--- src/rtl/instruction_fetch.sv ---
// Instruction fetch stage: a three-state FSM (IDLE, FETCH, HOLD) that owns
// the PC, issues reads to instruction memory, and presents the fetched word
// with its PC+1 to the IF/ID latch.
//
// Ports:
//   enable        - clock; all state updates on its rising edge
//   reset         - asynchronous, active-high reset
//   PC_write      - 0 stalls the stage (hazard unit), 1 lets it advance
//   branch_taken  - branch redirect request (highest priority)
//   branch_target - branch destination
//   jump          - jump redirect request
//   jump_target   - jump destination
//   imem_req      - instruction memory read request
//   imem_addr     - instruction memory address
//   imem_rdata    - instruction memory read data
//   imem_ready    - imem_rdata is valid for imem_addr this cycle
//   pc_out        - current PC
//   instruc_out   - fetched word for the IF/ID latch
//   PC_plus_1_out - address of the fetched word plus 1
//   fetch_valid   - instruc_out / PC_plus_1_out hold a real instruction
module instruction_fetch #(
  parameter int unsigned PC_WIDTH = 10,
  parameter logic [31:0] NOP_WORD = 32'h0000_0000
) (
  input  logic                enable,
  input  logic                reset,
  input  logic                PC_write,
  input  logic                branch_taken,
  input  logic [PC_WIDTH-1:0] branch_target,
  input  logic                jump,
  input  logic [PC_WIDTH-1:0] jump_target,
  output logic                imem_req,
  output logic [PC_WIDTH-1:0] imem_addr,
  input  logic [31:0]         imem_rdata,
  input  logic                imem_ready,
  output logic [PC_WIDTH-1:0] pc_out,
  output logic [31:0]         instruc_out,
  output logic [PC_WIDTH-1:0] PC_plus_1_out,
  output logic                fetch_valid
);

  typedef enum logic [1:0] {
    StIdle  = 2'd0,
    StFetch = 2'd1,
    StHold  = 2'd2
  } state_e;

  localparam logic [PC_WIDTH-1:0] PcOne = {{(PC_WIDTH-1){1'b0}}, 1'b1};

  state_e              state_q, state_d;
  logic [PC_WIDTH-1:0] pc_q, pc_d;
  logic [31:0]         instr_q, instr_d;
  logic [PC_WIDTH-1:0] pc_plus_1_q, pc_plus_1_d;
  logic                valid_q, valid_d;

  logic                redirect;
  logic [PC_WIDTH-1:0] redirect_target;
  logic [PC_WIDTH-1:0] pc_inc;

  assign redirect        = branch_taken | jump;
  assign redirect_target = branch_taken ? branch_target : jump_target;
  // Wraps modulo 2^PC_WIDTH by construction.
  assign pc_inc          = pc_q + PcOne;

  always_comb begin
    state_d     = state_q;
    pc_d        = pc_q;
    instr_d     = instr_q;
    pc_plus_1_d = pc_plus_1_q;
    valid_d     = valid_q;

    if (redirect) begin
      // Redirect wins in every state and over a stall; any data returned
      // this cycle belongs to the wrong path and is dropped.
      pc_d    = redirect_target;
      instr_d = NOP_WORD;
      valid_d = 1'b0;
      state_d = StFetch;
    end else begin
      unique case (state_q)
        StIdle: begin
          state_d = StFetch;
        end
        StFetch: begin
          if (imem_ready) begin
            instr_d     = imem_rdata;
            pc_plus_1_d = pc_inc;
            valid_d     = 1'b1;
            if (PC_write) begin
              pc_d = pc_inc;
            end else begin
              // Word is captured but the PC waits until the stall lifts.
              state_d = StHold;
            end
          end else if (PC_write) begin
            // Wait state: emit a bubble, keep re-requesting the same PC.
            instr_d = NOP_WORD;
            valid_d = 1'b0;
          end
        end
        StHold: begin
          if (PC_write) begin
            pc_d    = pc_inc;
            state_d = StFetch;
          end
        end
        default: begin
          state_d = StIdle;
        end
      endcase
    end
  end

  always_ff @(posedge enable or posedge reset) begin
    if (reset) begin
      state_q     <= StIdle;
      pc_q        <= '0;
      instr_q     <= NOP_WORD;
      pc_plus_1_q <= '0;
      valid_q     <= 1'b0;
    end else begin
      state_q     <= state_d;
      pc_q        <= pc_d;
      instr_q     <= instr_d;
      pc_plus_1_q <= pc_plus_1_d;
      valid_q     <= valid_d;
    end
  end

  assign imem_req      = (state_q == StFetch);
  assign imem_addr     = pc_q;
  assign pc_out        = pc_q;
  assign instruc_out   = instr_q;
  assign PC_plus_1_out = pc_plus_1_q;
  assign fetch_valid   = valid_q;

endmodule

--- config.mk ---
export PLATFORM = ihp-sg13g2
export DESIGN_NAME = instruction_fetch
export DESIGN_NICKNAME = d
export VERILOG_FILES = /design/src/rtl/instruction_fetch.sv
export SDC_FILE = /design/constraint.sdc
export NUM_CORES = 1
export LEC_CHECK = 0
export BUFFER_PORTS_ARGS = -buffer_cell sg13g2_buf_1
export CORE_ASPECT_RATIO = 1.4
export CORE_UTILIZATION = 47
export DETAILED_ROUTE_END_ITERATION = 6
export GPL_ROUTABILITY_DRIVEN = 0
export PLACE_DENSITY_LB_ADDON = 0.15
export SLEW_MARGIN = 10
export SYNTH_ARGS = -nofsm -noshare
export SYNTH_HDL_FRONTEND = slang
export SYNTH_SLANG_ARGS = --single-unit
--- constraint.sdc ---
create_clock -name enable -period 2.97 [get_ports enable]
set_input_delay 0 -clock enable [delete_from_list [all_inputs] [get_ports enable]]
set_output_delay 0 -clock enable [all_outputs]
set_load 0.01 [all_outputs]
* After elaboration in Yosys (flattened, before gate mapping)
Cells that the tools add are included.
** Word-level totals
- Bits in registers :: 55
- Output and inout bits :: 64
- Word-level logic and storage cells :: 39
- Input port bits :: 58
** Cells by class
- Equal/unequal tests :: 5
- Bitwise operators :: 2
- Multiplexer cells :: 18
- Reductions and logical operators :: 8
- Add/sub/neg operators :: 1
** Operators with widths (count)
- two-way mux 32 bit :: 4
- two-way mux 10 bit :: 4
- one-hot mux 10 bit (2 select lines) :: 1
- adder 10 x 1 -> 10 bit, second input constant :: 1
- two-way mux 2 bit :: 4
- one-hot mux 2 bit (3 select lines) :: 1
- AND reduction 3 bit :: 2
- nonzero test 3 bit :: 2
- two-way mux 1 bit :: 4
- AND reduction 2 bit :: 2
- != test 3 x 1 -> 1 bit, second input constant :: 1
- != test 3 x 2 -> 1 bit, second input constant :: 1
- != test 3 bit, second input constant :: 1
- equality test 2 x 1 -> 1 bit, second input constant :: 1
- equality test 2 bit, second input constant :: 1
- zero test 2 bit :: 1
- nonzero test 2 bit :: 1
- inverter 1 bit :: 1
- OR 1 bit :: 1

* Logic depth before layout (Yosys ltp)
Gate-level depths: netlist of run 1.
- Depth after elaboration :: 5
- Gate-level depth with buffers :: 8
- Gate-level depth less buffers :: 4

* Worst setup path after synthesis of run 1
No wires, ideal clock.
- Path kind :: register -> register
- Start point :: register pc_q[0], in the netlist imem_addr[0]
- End point :: register pc_q[9], in the netlist imem_addr[9]
- Path buffers :: 1
- Period minus slack after synthesis :: 1.016 ns
- Library setup time :: 0.121 ns
- Data required time :: 2.849 ns
- Setup slack :: 1.954 ns
- Arrival time :: 0.895 ns
- Stages on the path, launching flop included :: 6
- Cell sequence :: dfrbpq_1 > and4_1 > buf_8 > nand3_1 > or4_1 > nand4_1
** On the way
- Cells in the longest elaborated chain, start to end :: 5
** Ends and longest elaborated chain
- start: declaration :: RTL line 51 : logic [PC_WIDTH-1:0] pc_q, pc_d;
- start signal: assignment :: RTL line 123 : pc_q <= pc_d;
- adder 10 x 1 -> 10 bit (*) :: RTL line 63 : assign pc_inc = pc_q + PcOne;
- two-way mux 10 bit (*) :: RTL line 89, 102
- two-way mux 10 bit :: RTL line 85 : if (imem_ready) begin
- one-hot mux 10 bit (2 select lines) (*) :: RTL line 80 : unique case (state_q)
- two-way mux 10 bit (*) :: RTL line 72 : if (redirect) begin
Mark *: on every way between the ends. The rest lies on a longest branch, timed or not. The select of a mux whose other input is x is not followed.
A chain may end at the register's enable or synchronous reset.

* Worst setup path in the final report of run 1
- Start point :: register state_q[1]
- End point :: register pc_q[0], in the netlist imem_addr[0]
** On the way
- Cells in the longest elaborated chain, start to end :: 3
- Elaborated cells on any way between the ends :: 7
- Classes of those cells :: eq/ne (3); mux (2); reduce/logical (2)
** Ends and longest elaborated chain
- start: declaration :: RTL line 50 : state_e state_q, state_d;
- start signal: assignment :: RTL line 116 : state_q <= StIdle;
- start signal: assignment :: RTL line 122 : state_q <= state_d;
- equality test 2 bit / equality test 2 x 1 -> 1 bit (equally long branches) :: RTL line 80
- one-hot mux 10 bit (2 select lines), or another cell as far along :: RTL line 80
- two-way mux 10 bit / AND reduction 2 bit (equally long branches)
Parallel ways exist; a longest one is shown, timed or not.

==> results of run 1 <==
metrics by stage:
| stage | hold WS (ps) | worst slack, ps |
|---|---|---|
| floorplan | 58.7 | 1800 |
| global placement | 167 | 1670 |
| detailed placement | 171 | 1600 |
| CTS | 1.39 | 1400 |
| global route | 23.2 | 1320 |
| finish | 19.5 | 1410 |
state kept, by name (all words and copies together) (netlist names):
| name | count |
|---|---|
| imem_addr | 10 |
| PC_plus_1_out | 10 |
| instruc_out | 32 |
| fetch_valid | 1 |
| state_q | 2 |
synth_stat cells:
cell type  instances  area, µm²
nand3_1            6       54.4
nor2b_2            2       25.4
o21ai_1           50        454
buf_1             11       79.8
xnor2_1            9        131
buf_2              3       27.2
nand3b_1           1       12.7
a221oi_1           2       29.0
or4_1              1       14.5
and2_1             2       18.1
nor3_1             3       27.2
dfrbpq_1          55       2690
and4_1             2       29.0
mux2_1             1       18.1
a21o_1             7       88.9
or2_1              6       54.4
a21oi_1            4       36.3
nand2b_1           2       18.1
buf_4              6       87.1
xor2_1             1       14.5
nor2_1             2       14.5
a22oi_1           15        163
nor2_2             1       10.9
nor2b_1            3       27.2
nand2_1           62        450
nand4_1            2       21.8
inv_1             34        185
buf_8              7        165
metal layers:
layer	track usage, %	routed length, µm
Metal4	0	136
Metal2	19.8	5980
Metal5	0	0
Metal3	12.2	4730
worst max-delay path, stage by stage (launching register included):
cell and delay (ps):
dfrbpq_1 230, nor2b_1 160, a22oi_1 210, buf_1 190, xnor2_1 130, a221oi_1 130
dlygate4sd3_1 400
report_power, final:
group          internal [µW]  total, µW  switching (µW)
Combinational           99.7        208             108
Sequential              1070       1090            26.0
Clock                    113        269             156
cells in the final DEF, fill, tap and decap left out, types with 2 or more instances in the layout:
cell type and count:
nand3_1 6, nand4_1 2, dfrbpq_1 55, nand2b_1 2, a21oi_1 4, or2_1 6, nor2_1 2, a22oi_1 15
buf_1 148, and2_1 2, nor2b_1 3, nand2_1 62, dlygate4sd3_1 38, a221oi_1 2, inv_1 35, and4_1 2
a21o_1 7, buf_4 9, o21ai_1 50, nor3_1 3, xnor2_1 9, nor2b_2 2
cells by family (layout without fill, tap and decap cells):
kind of cell	Yosys count	count (layout)	synth area share, %
XOR/XNOR	10	10	2.93
multiplexers	1	1	0.366
AND/OR/NAND/NOR	95	95	15.7
buffers and inverters	61	230	11.0
flip-flops	55	55	54.4
AO/OA/AOI/OAI	78	78	15.6
worst max path at each step:
stage / from / cells past startpoint / end
finish: state_q[1] / 6 / imem_addr[0]
global route: state_q[1] / 6 / imem_addr[0]
CTS: state_q[1] / 6 / imem_addr[0]
detailed placement: jump / 8 / instruc_out[10]
global placement: jump / 8 / instruc_out[16]
floorplan: reset / 1 / PC_plus_1_out[0]
area by class of cell:
class	instances	share of cell area [%]
sequential	55	41.9
clock buffer	9	2.03
multi-input combinational	184	26.7
inverter	34	2.88
timing repair buffer	186	26.4
clock inverter	1	0.0847
what timing repair did:
action,4_1_cts,5_1_grt
endpoints found under the hold margin,36,0
hold buffers,38,0
setup endpoints to repair,0,0
==> parameters.txt, run 1 <==
Parameter                              Value

Floorplanning
  Area inside the core boundary ... 10100 µm²
  Initial core utilization ... 48.9%
  Placement row count ... 31
  Die height ... 156 µm
  Die area ... 19000 µm²
  Number of I/O pins ... 122
  Die outline width ... 122 µm
  Tap cell count ... 0

Cells and area
  Fin cells ... 469
  Final non-filler cell area ... 6420 µm²
  Synthesis-to-layout area growth ... 29.7%
  Diodes inserted ... 0
  Share of final-layout standard cells stronger than drive strength 1 ... 2.56%
  Core occupancy in the finished layout ... 63.4%
  Filler Cells Inserted ... 549
  Sequential Area ... 2690 µm²
  Final net count ... 528
  Multi-input gate area ... 1710 µm²

Clock tree
  Buffer type at the clock tree root ... buf_4
  Clk sink count ... 55
  TritonCTS clock tree ... done
  Clock tree buffer depth ... 2
  Maximum level of the CTS H-tree ... 3
  Post-CTS Setup Inserts ... 0
  Clock Latency Late Sink ... 230 ps
  Clock-pin slew on the worst setup and hold paths ... 50 ps
  Number of buffers created by CTS ... 9
  Post-CTS sizing ... 0

Critical path
  Beginning of the worst register-to-register path ... state_q[1]
  Register-to-Register Setup Slack ... 1410 ps
  Critical path data required time ... 3090 ps
  Endpoint of the worst-slack reg-to-reg timing path ... imem_addr[0]
  Kind of capture point of the worst setup path ... flop
  Number of cells on the worst reg-to-reg path ... 6
  Arrival time of data at the critical path endpoint ... 1680 ps
  Crit start category ... flop
  Max FO, Critical Path ... 8
  Crit Path Class ... flop to flop

GRT
  Maximum number of pins on one net before global-route repair ... 9
  Antenna violations before repair ... 0
  All-Layer GR Usage ... 7.81%
  Via count of the first global-routing pass ... 2595
  Wire length of the first global-routing pass ... 16.8 mm
  Total gr overflow ... 0

STA
  Worst-case headroom to the max-slew limit ... 83.9%
  Minimum clock period ... 1560 ps
  Pin slew with the least headroom to its limit ... 403 ps
  Share of the cycle needed by the critical path after routing ... 52.5%
  Number of max-fanout violations in the final report ... 0
  Setup TNS ... 0 ps
  Final setup skew ... 7.33 ps
  RSZ-0062 raised after global routing ... no
  Setup violators final ... 0
  Max-slew violations ... 0
  Max Clk Rate ... 641 MHz
  Final number of hold-violating endpoints ... 0

Power
  Pleak ... 0.266 µW
  Power after layout ... 1570 µW
  Power per unit of standard cell area ... 245 nW/µm²
  Worst supply voltage drop on vdd ... 0.00156 V

Synthesis
  Cell area after synthesis ... 4950 µm²
  Net count of the mapped netlist ... 358
  Unique cell type count in the Yosys netlist ... 28
  Total number of yosys warnings ... 1
  Share of the yosys chip area belonging to registers ... 54.4%
  Cells after Synth ... 300
  Mean instance size in the synthesized netlist ... 16.5 µm²
  Number of synthesized register bits ... 55

Drt
  First drt pass iteration count ... 4
  Vias per cell ... 5.36
  Detailed-route wire length ... 10.8 mm
  Detail-routed net length per standard cell ... 23.1 µm
  Post-route DRC violation count ... 0
  Vias post-DR ... 2512
  Antenna-violating nets left ... 0
  Drt first-iter violations ... 121

Run
  Max-Cap Viols ... 0

Min path
  Hold Path Sink ... state_q[1]
  Worst hold path startpoint ... imem_ready
  Number of stages on the worst hold path ... 3
  Worst hold path type ... primary input to flop

Placed design
  Cell count after placement ... 421
  IO buf count ... 121
  Post-detailed-placement half-perimeter wirelength ... 8.45 mm
  Placed Area ... 5670 µm²

Status
  Status ... completed
No activity file was read; power rests on OpenSTA's default activity.
==> run 2, diff against run 1 <==
--- a/config.mk
+++ b/config.mk
@@ -7,7 +7,7 @@
 export LEC_CHECK = 0
 export BUFFER_PORTS_ARGS = -buffer_cell sg13g2_buf_1
 export CORE_ASPECT_RATIO = 1.4
-export CORE_UTILIZATION = 47
+export CORE_UTILIZATION = 45
 export DETAILED_ROUTE_END_ITERATION = 6
 export GPL_ROUTABILITY_DRIVEN = 0
 export PLACE_DENSITY_LB_ADDON = 0.15
==> constraint.sdc (replaced) <==
create_clock -name enable -period 1.38 [get_ports enable]
set_input_delay 0 -clock enable [delete_from_list [all_inputs] [get_ports enable]]
set_output_delay 0 -clock enable [all_outputs]
set_load 0.01 [all_outputs]
==> parameters.txt, run 2 (synthesized netlist as in run 1, its figures left out) <==
Parameter                              Value

Status
  Status ... completed

Power
  Relative contribution of sequential cells to total power ... 69.7%
  Pleak ... 0.293 µW
  Switching power of the nets ... 617 µW
  Power per unit of standard cell area ... 520 nW/µm²
  Net switching share of the total power ... 18.3%
  Power share of the combinational group ... 13.5%
  Clock share of power ... 16.8%
  Worst supply voltage drop on vdd ... 0.00808 V
  Internal power component ... 2760 µW
  Power after layout ... 3380 µW

Clock tree
  Post-CTS Setup Inserts ... 0
  Clock tree buffer depth ... 2
  Post-CTS sizing ... 0
  Clock Latency Late Sink ... 230 ps
  Buffer type at the clock tree root ... buf_4
  Clock-pin slew on the worst setup and hold paths ... 50 ps
  Maximum level of the CTS H-tree ... 3
  TritonCTS clock tree ... done
  Number of buffers created by CTS ... 9
  Clk sink count ... 55

Floorplanning
  Placement row count ... 32
  Area inside the core boundary ... 10700 µm²
  Tap cell count ... 0
  Number of I/O pins ... 122
  Initial core utilization ... 46.3%
  Die outline width ... 124 µm
  Die height ... 159 µm
  Die area ... 19700 µm²

Drt
  Metal2 WL ... 6.35 mm
  Metal3 Wirelength ... 4.44 mm
  Detail-routed net length per standard cell ... 22.8 µm
  Vias per cell ... 5.30
  Detailed-route wire length ... 10.9 mm
  Metal4 wirelength from detailed routing ... 94 µm
  Drt first-iter violations ... 102
  First drt pass iteration count ... 4
  Antenna-violating nets left ... 0
  Vias post-DR ... 2528
  Post-route DRC violation count ... 0

Cells and area
  Synthesis-to-layout area growth ... 31.1%
  Most common cell after layout, fill and taps aside ... buf_1
  Largest register FFs ... 32
  Final net count ... 536
  Filler Cells Inserted ... 594
  Share of final-layout standard cells stronger than drive strength 1 ... 3.98%
  Diodes inserted ... 0
  Highest-count cells in the layout ignoring fill and taps ... buf_1, nand2_1, dfrbpq_1, o21ai_1, dlygate4sd3_1

GRT
  Via count of the first global-routing pass ... 2646
  Maximum number of pins on one net before global-route repair ... 9
  Wire length of the first global-routing pass ... 17.4 mm
  All-Layer GR Usage ... 7.78%
  Antenna violations before repair ... 0
  Total gr overflow ... 0

STA
  Max-slew violations ... 0
  Hold slack ... 19.1 ps
  Worst-case headroom to the max-slew limit ... 82.9%
  Setup violators final ... 0
  Setup TNS ... 0 ps
  Final setup skew ... 3.65 ps
  Share of the cycle needed by the critical path after routing ... 85.0%
  Pin slew with the least headroom to its limit ... 428 ps
  RSZ-0062 raised after global routing ... no
  Minimum clock period ... 1170 ps
  Max Clk Rate ... 852 MHz
  Final number of hold-violating endpoints ... 0
  Number of max-fanout violations in the final report ... 0

Critical path
  Arrival time of data at the critical path endpoint ... 1280 ps
  Crit Path Class ... primary input to flop
  Crit start category ... primary input
  Kind of capture point of the worst setup path ... flop
  Register-to-Register Setup Slack ... 250 ps
  Critical path data required time ... 1480 ps
  Max FO, Critical Path ... 8

Placed design
  IO buf count ... 121
  Post-detailed-placement half-perimeter wirelength ... 8.57 mm

Min path
  Worst hold path type ... primary input to flop

Run
  Max-Cap Viols ... 0
run 2: area by class of cell:
class	count	area, µm²	share of cell area [%]
clock inverter	1	5.44	0.0838
sequential	55	2690	41.5
inverter	34	185	2.85
clock buffer	9	131	2.01
multi-input combinational	184	1710	26.4
timing repair buffer	194	1770	27.2
run 2: final timing paths:
check / start / endpoint / cells past startpoint
worst max-delay path: PC_write / instruc_out[11] / 8
worst min-delay path: imem_ready / state_q[1] / 3
worst max register to register: state_q[0] / instruc_out[11] / 6
worst min register to register: instruc_out[25] / instruc_out[25] / 2
max in group asynchronous: reset / PC_plus_1_out[0] / 4
min in group asynchronous: reset / instruc_out[27] / 2
run 2: metal layers:
| metal | track usage, % | vias up | share of wire [%] |
|---|---|---|---|
| Metal1 | - | 1378 | - |
| Metal3 | 11.1 | 22 | 41 |
| Metal5 | 0 | - | 0 |
| Metal2 | 21.4 | 1128 | 58 |
| Metal4 | 0 | 0 | 0.86 |
run 2: metrics by stage:
step                      cells  worst slack, ps  utilization, %  instance area (µm²)
after floorplan             300              209               -                 4950
after detailed placement    429              268            53.7                 5740
after CTS                   477              242            60.8                 6490
after global routing        477              137            60.8                 6490
after global placement      429              295            53.7                 5740
final                       477              207            60.8                 6490
run 2: worst max-delay path, stage by stage:
cell and delay, ps:
dlygate4sd3_1 350, buf_1 120, or2_1 120, a21oi_1 170, buf_1 190, buf_1 190, nand2_1 90, o21ai_1 50
run 2: timing repair:
action,in CTS,in global routing
setup endpoints to repair,0,0
hold endpoints to repair,36,0
hold buffers,38,0
run 2: power groups by stage:
stage / sequential, µW / combinational (µW) / clock, µW
floorplan: 2400 / 214 / 0
global placement: 2380 / 395 / 0
detailed placement: 2380 / 397 / 0
CTS: 2350 / 463 / 593
global route: 2360 / 508 / 643
finish: 2350 / 455 / 568
==> run 3, diff against run 2 <==
--- a/config.mk
+++ b/config.mk
@@ -5,9 +5,10 @@
 export SDC_FILE = /design/constraint.sdc
 export NUM_CORES = 1
 export LEC_CHECK = 0
+export ABC_AREA = 1
 export BUFFER_PORTS_ARGS = -buffer_cell sg13g2_buf_1
 export CORE_ASPECT_RATIO = 1.4
-export CORE_UTILIZATION = 45
+export CORE_UTILIZATION = 44
 export DETAILED_ROUTE_END_ITERATION = 6
 export GPL_ROUTABILITY_DRIVEN = 0
 export PLACE_DENSITY_LB_ADDON = 0.15
==> parameters.txt, run 3 <==
Parameter                              Value

Status
  Status ... completed

Critical path
  Crit start category ... flop
  CP max stage cell ... dfrbpq_1
  CP Cell Sequence ... inv_1 > nor2_1 > inv_1 > nor2_1 > o21ai_1 > inv_2 > buf_1 > nand3b_1 > o21ai_1
  Max FO, Critical Path ... 8
  Crit Path Class ... flop to flop
  Critical path data required time ... 1490 ps
  Delay of the slowest cell on the worst path ... 220 ps
  Arrival time of data at the critical path endpoint ... 1320 ps
  Kind of capture point of the worst setup path ... flop

STA
  Number of max-fanout violations in the final report ... 0
  Setup violators final ... 0
  Setup TNS ... 0 ps
  Worst-case headroom to the max-slew limit ... 90.4%
  Share of the cycle needed by the critical path after routing ... 87.7%
  Pin slew with the least headroom to its limit ... 240 ps
  RSZ-0062 raised after global routing ... no
  Final number of hold-violating endpoints ... 0
  Max Clk Rate ... 827 MHz
  Final setup skew ... 4.43 ps
  Max-slew violations ... 0
  Minimum clock period ... 1210 ps

Synthesis
  Flip-flop cell with the highest count after synthesis ... dfrbpq_1
  Synthesized-area fraction occupied by xor and xnor cells ... 1.53%
  Cells after Synth ... 310
  Ranking of synthesized cells by instance count ... nand2_1, dfrbpq_1, o21ai_1, inv_1, nand3_1
  Net count of the mapped netlist ... 368
  Share of the yosys chip area belonging to registers ... 56.6%
  Synth area leaders ... dfrbpq_1, o21ai_1, nand2_1
  Number of synthesized register bits ... 55
  Top-count cell post-synth ... nand2_1
  Complex-gate fraction of the synthesized area ... 13.0%
  Total number of yosys warnings ... 1
  Cell area after synthesis ... 4760 µm²
  Combinational family with the most area after synthesis ... simple AND/OR/NAND/NOR gates
  Multiplexer fraction of the synthesized cell area ... 0.801%
  Dominant cell type by area after synthesis ... dfrbpq_1
  Share of Yosys cell area claimed by the top area cell type ... 56.6%
  Mean instance size in the synthesized netlist ... 15.4 µm²
  Unique cell type count in the Yosys netlist ... 22
  Share of synthesized cell area in and, or, nand and nor gates ... 17.7%

Power
  Pleak ... 0.296 µW
  Power per unit of standard cell area ... 557 nW/µm²
  Internal power component ... 2840 µW
  Clock share of power ... 16.2%
  Net switching share of the total power ... 19.9%
  Power share of the combinational group ... 15.4%
  Switching power of the nets ... 705 µW
  Relative contribution of sequential cells to total power ... 68.4%
  Worst supply voltage drop on vdd ... 0.00720 V

Floorplanning
  Number of I/O pins ... 122
  Placement row count ... 32
  Tap cell count ... 0
  Area inside the core boundary ... 10600 µm²
  Die area ... 19400 µm²
  Die outline width ... 123 µm
  Die height ... 158 µm
  Initial core utilization ... 45.0%

Placed design
  Placed Area ... 5700 µm²
  IO buf count ... 121
  Post-detailed-placement half-perimeter wirelength ... 8.75 mm

Clock tree
  Clock tree buffer depth ... 2
  Clk sink count ... 55
  Number of buffers created by CTS ... 9
  Post-CTS Setup Inserts ... 0
  Clock Latency Late Sink ... 230 ps
  Clock-pin slew on the worst setup and hold paths ... 50 ps
  TritonCTS clock tree ... done
  Maximum level of the CTS H-tree ... 3
  Buffer type at the clock tree root ... buf_4

Drt
  Post-route DRC violation count ... 0
  Detailed-route wire length ... 11.2 mm
  First drt pass iteration count ... 4
  Vias post-DR ... 2476
  Antenna-violating nets left ... 0
  Vias per cell ... 5.14
  Detail-routed net length per standard cell ... 23.2 µm
  Drt first-iter violations ... 103

Cells and area
  Multi-input gate area ... 1570 µm²
  Final non-filler cell area ... 6360 µm²
  Share of final-layout standard cells stronger than drive strength 1 ... 4.15%
  Most common cell after layout, fill and taps aside ... buf_1
  Core occupancy in the finished layout ... 60.2%
  Diodes inserted ... 0
  Largest register FFs ... 32
  Final net count ... 541
  Sequential Area ... 2690 µm²
  Filler Cells Inserted ... 580
  Highest-count cells in the layout ignoring fill and taps ... buf_1, nand2_1, dfrbpq_1, o21ai_1, inv_1
  Synthesis-to-layout area growth ... 33.6%

GRT
  Maximum number of pins on one net before global-route repair ... 9
  Wire length of the first global-routing pass ... 17.4 mm
  Via count of the first global-routing pass ... 2591
  Antenna violations before repair ... 0
  Total gr overflow ... 0
  All-Layer GR Usage ... 8.10%

Min path
  Worst hold path type ... primary input to flop

Run
  Max-Cap Viols ... 0
-- run 3: cell types whose count changed after synthesis, moves of 7 or more --
cell     change
nor2_1       +7
buf_8        -7
a22oi_1     -12
inv_1       +18
buf_1        +7
nand3_1     +17
-- run 3: kinds of logic (layout without fill, tap and decap cells) --
family	after synthesis	count (layout)
AOI/OAI and AO/OA	67	67
xor gates and xnor gates	5	5
buffers and inverters	78	250
DFF	55	55
muxes	2	2
and+or+nand+nor	103	103
-- run 3: cell type report --
class / count / area share [%]
Clock buffer: 9 / 2.05
Multi-Input combinational cell: 177 / 24.7
Clock inverter: 1 / 0.0856
Inverter: 53 / 4.56
Sequential cell: 55 / 42.4
Timing Repair Buffer: 187 / 26.2
-- run 3: layer usage --
layer | wire (µm) | vias to the layer above | track usage, %
Metal5 | 0 | - | 0
Metal4 | 215 | 0 | 0.580
Metal3 | 4540 | 24 | 10.8
Metal2 | 6430 | 1085 | 23.1
Metal1 | - | 1367 | -
-- run 3: path summary, 6_finish.rpt --
path / startpoint / cells after the start / endpoint / slack [ps]
setup / recovery: state_q[0] / 9 / imem_addr[1] / 170
hold / removal: PC_write / 3 / state_q[0] / 20
setup reg to reg: state_q[0] / 9 / imem_addr[1] / 170
hold reg to reg: instruc_out[4] / 2 / instruc_out[4] / 300
max in group asynchronous: reset / 4 / instruc_out[14] / 790
min in group asynchronous: reset / 2 / imem_addr[4] / 120
-- run 3: power by group through the flow --
stage / sequential (µW) / combinational (µW) / clock, µW
floorplan: 2480 / 252 / 0
global placement: 2450 / 492 / 0
detailed placement: 2460 / 497 / 0
CTS: 2430 / 554 / 590
global route: 2440 / 618 / 647
finish: 2420 / 547 / 574
-- run 3: worst max-delay path, delay by kind of cell (launching register included) --
| family | cells | cell delay (ps) |
|---|---|---|
| AOI/OAI and AO/OA | 2 | 170 |
| and+or+nand+nor | 3 | 340 |
| DFF | 1 | 220 |
| buffers and inverters | 4 | 370 |
-- run 3: through the flow --
step / hold slack [ps] / total power (µW) / setup WS [ps] / cells
5_1_grt: 6.77 / 3700 / 37.9 / 482
3_3_place_gp: 167 / 2940 / 199 / 440
6_report: 15.4 / 3540 / 170 / 482
3_5_place_dp: 172 / 2950 / 179 / 440
4_1_cts: 2.04 / 3570 / 137 / 482
2_1_floorplan: 103 / 2730 / 209 / 310
-- run 3: what timing repair did --
action                                  4_1_cts  5_1_grt
resized for setup                             0        1
endpoints found under the hold margin        32        0
hold buffers                                 32        0
endpoints found under the setup margin        0        1
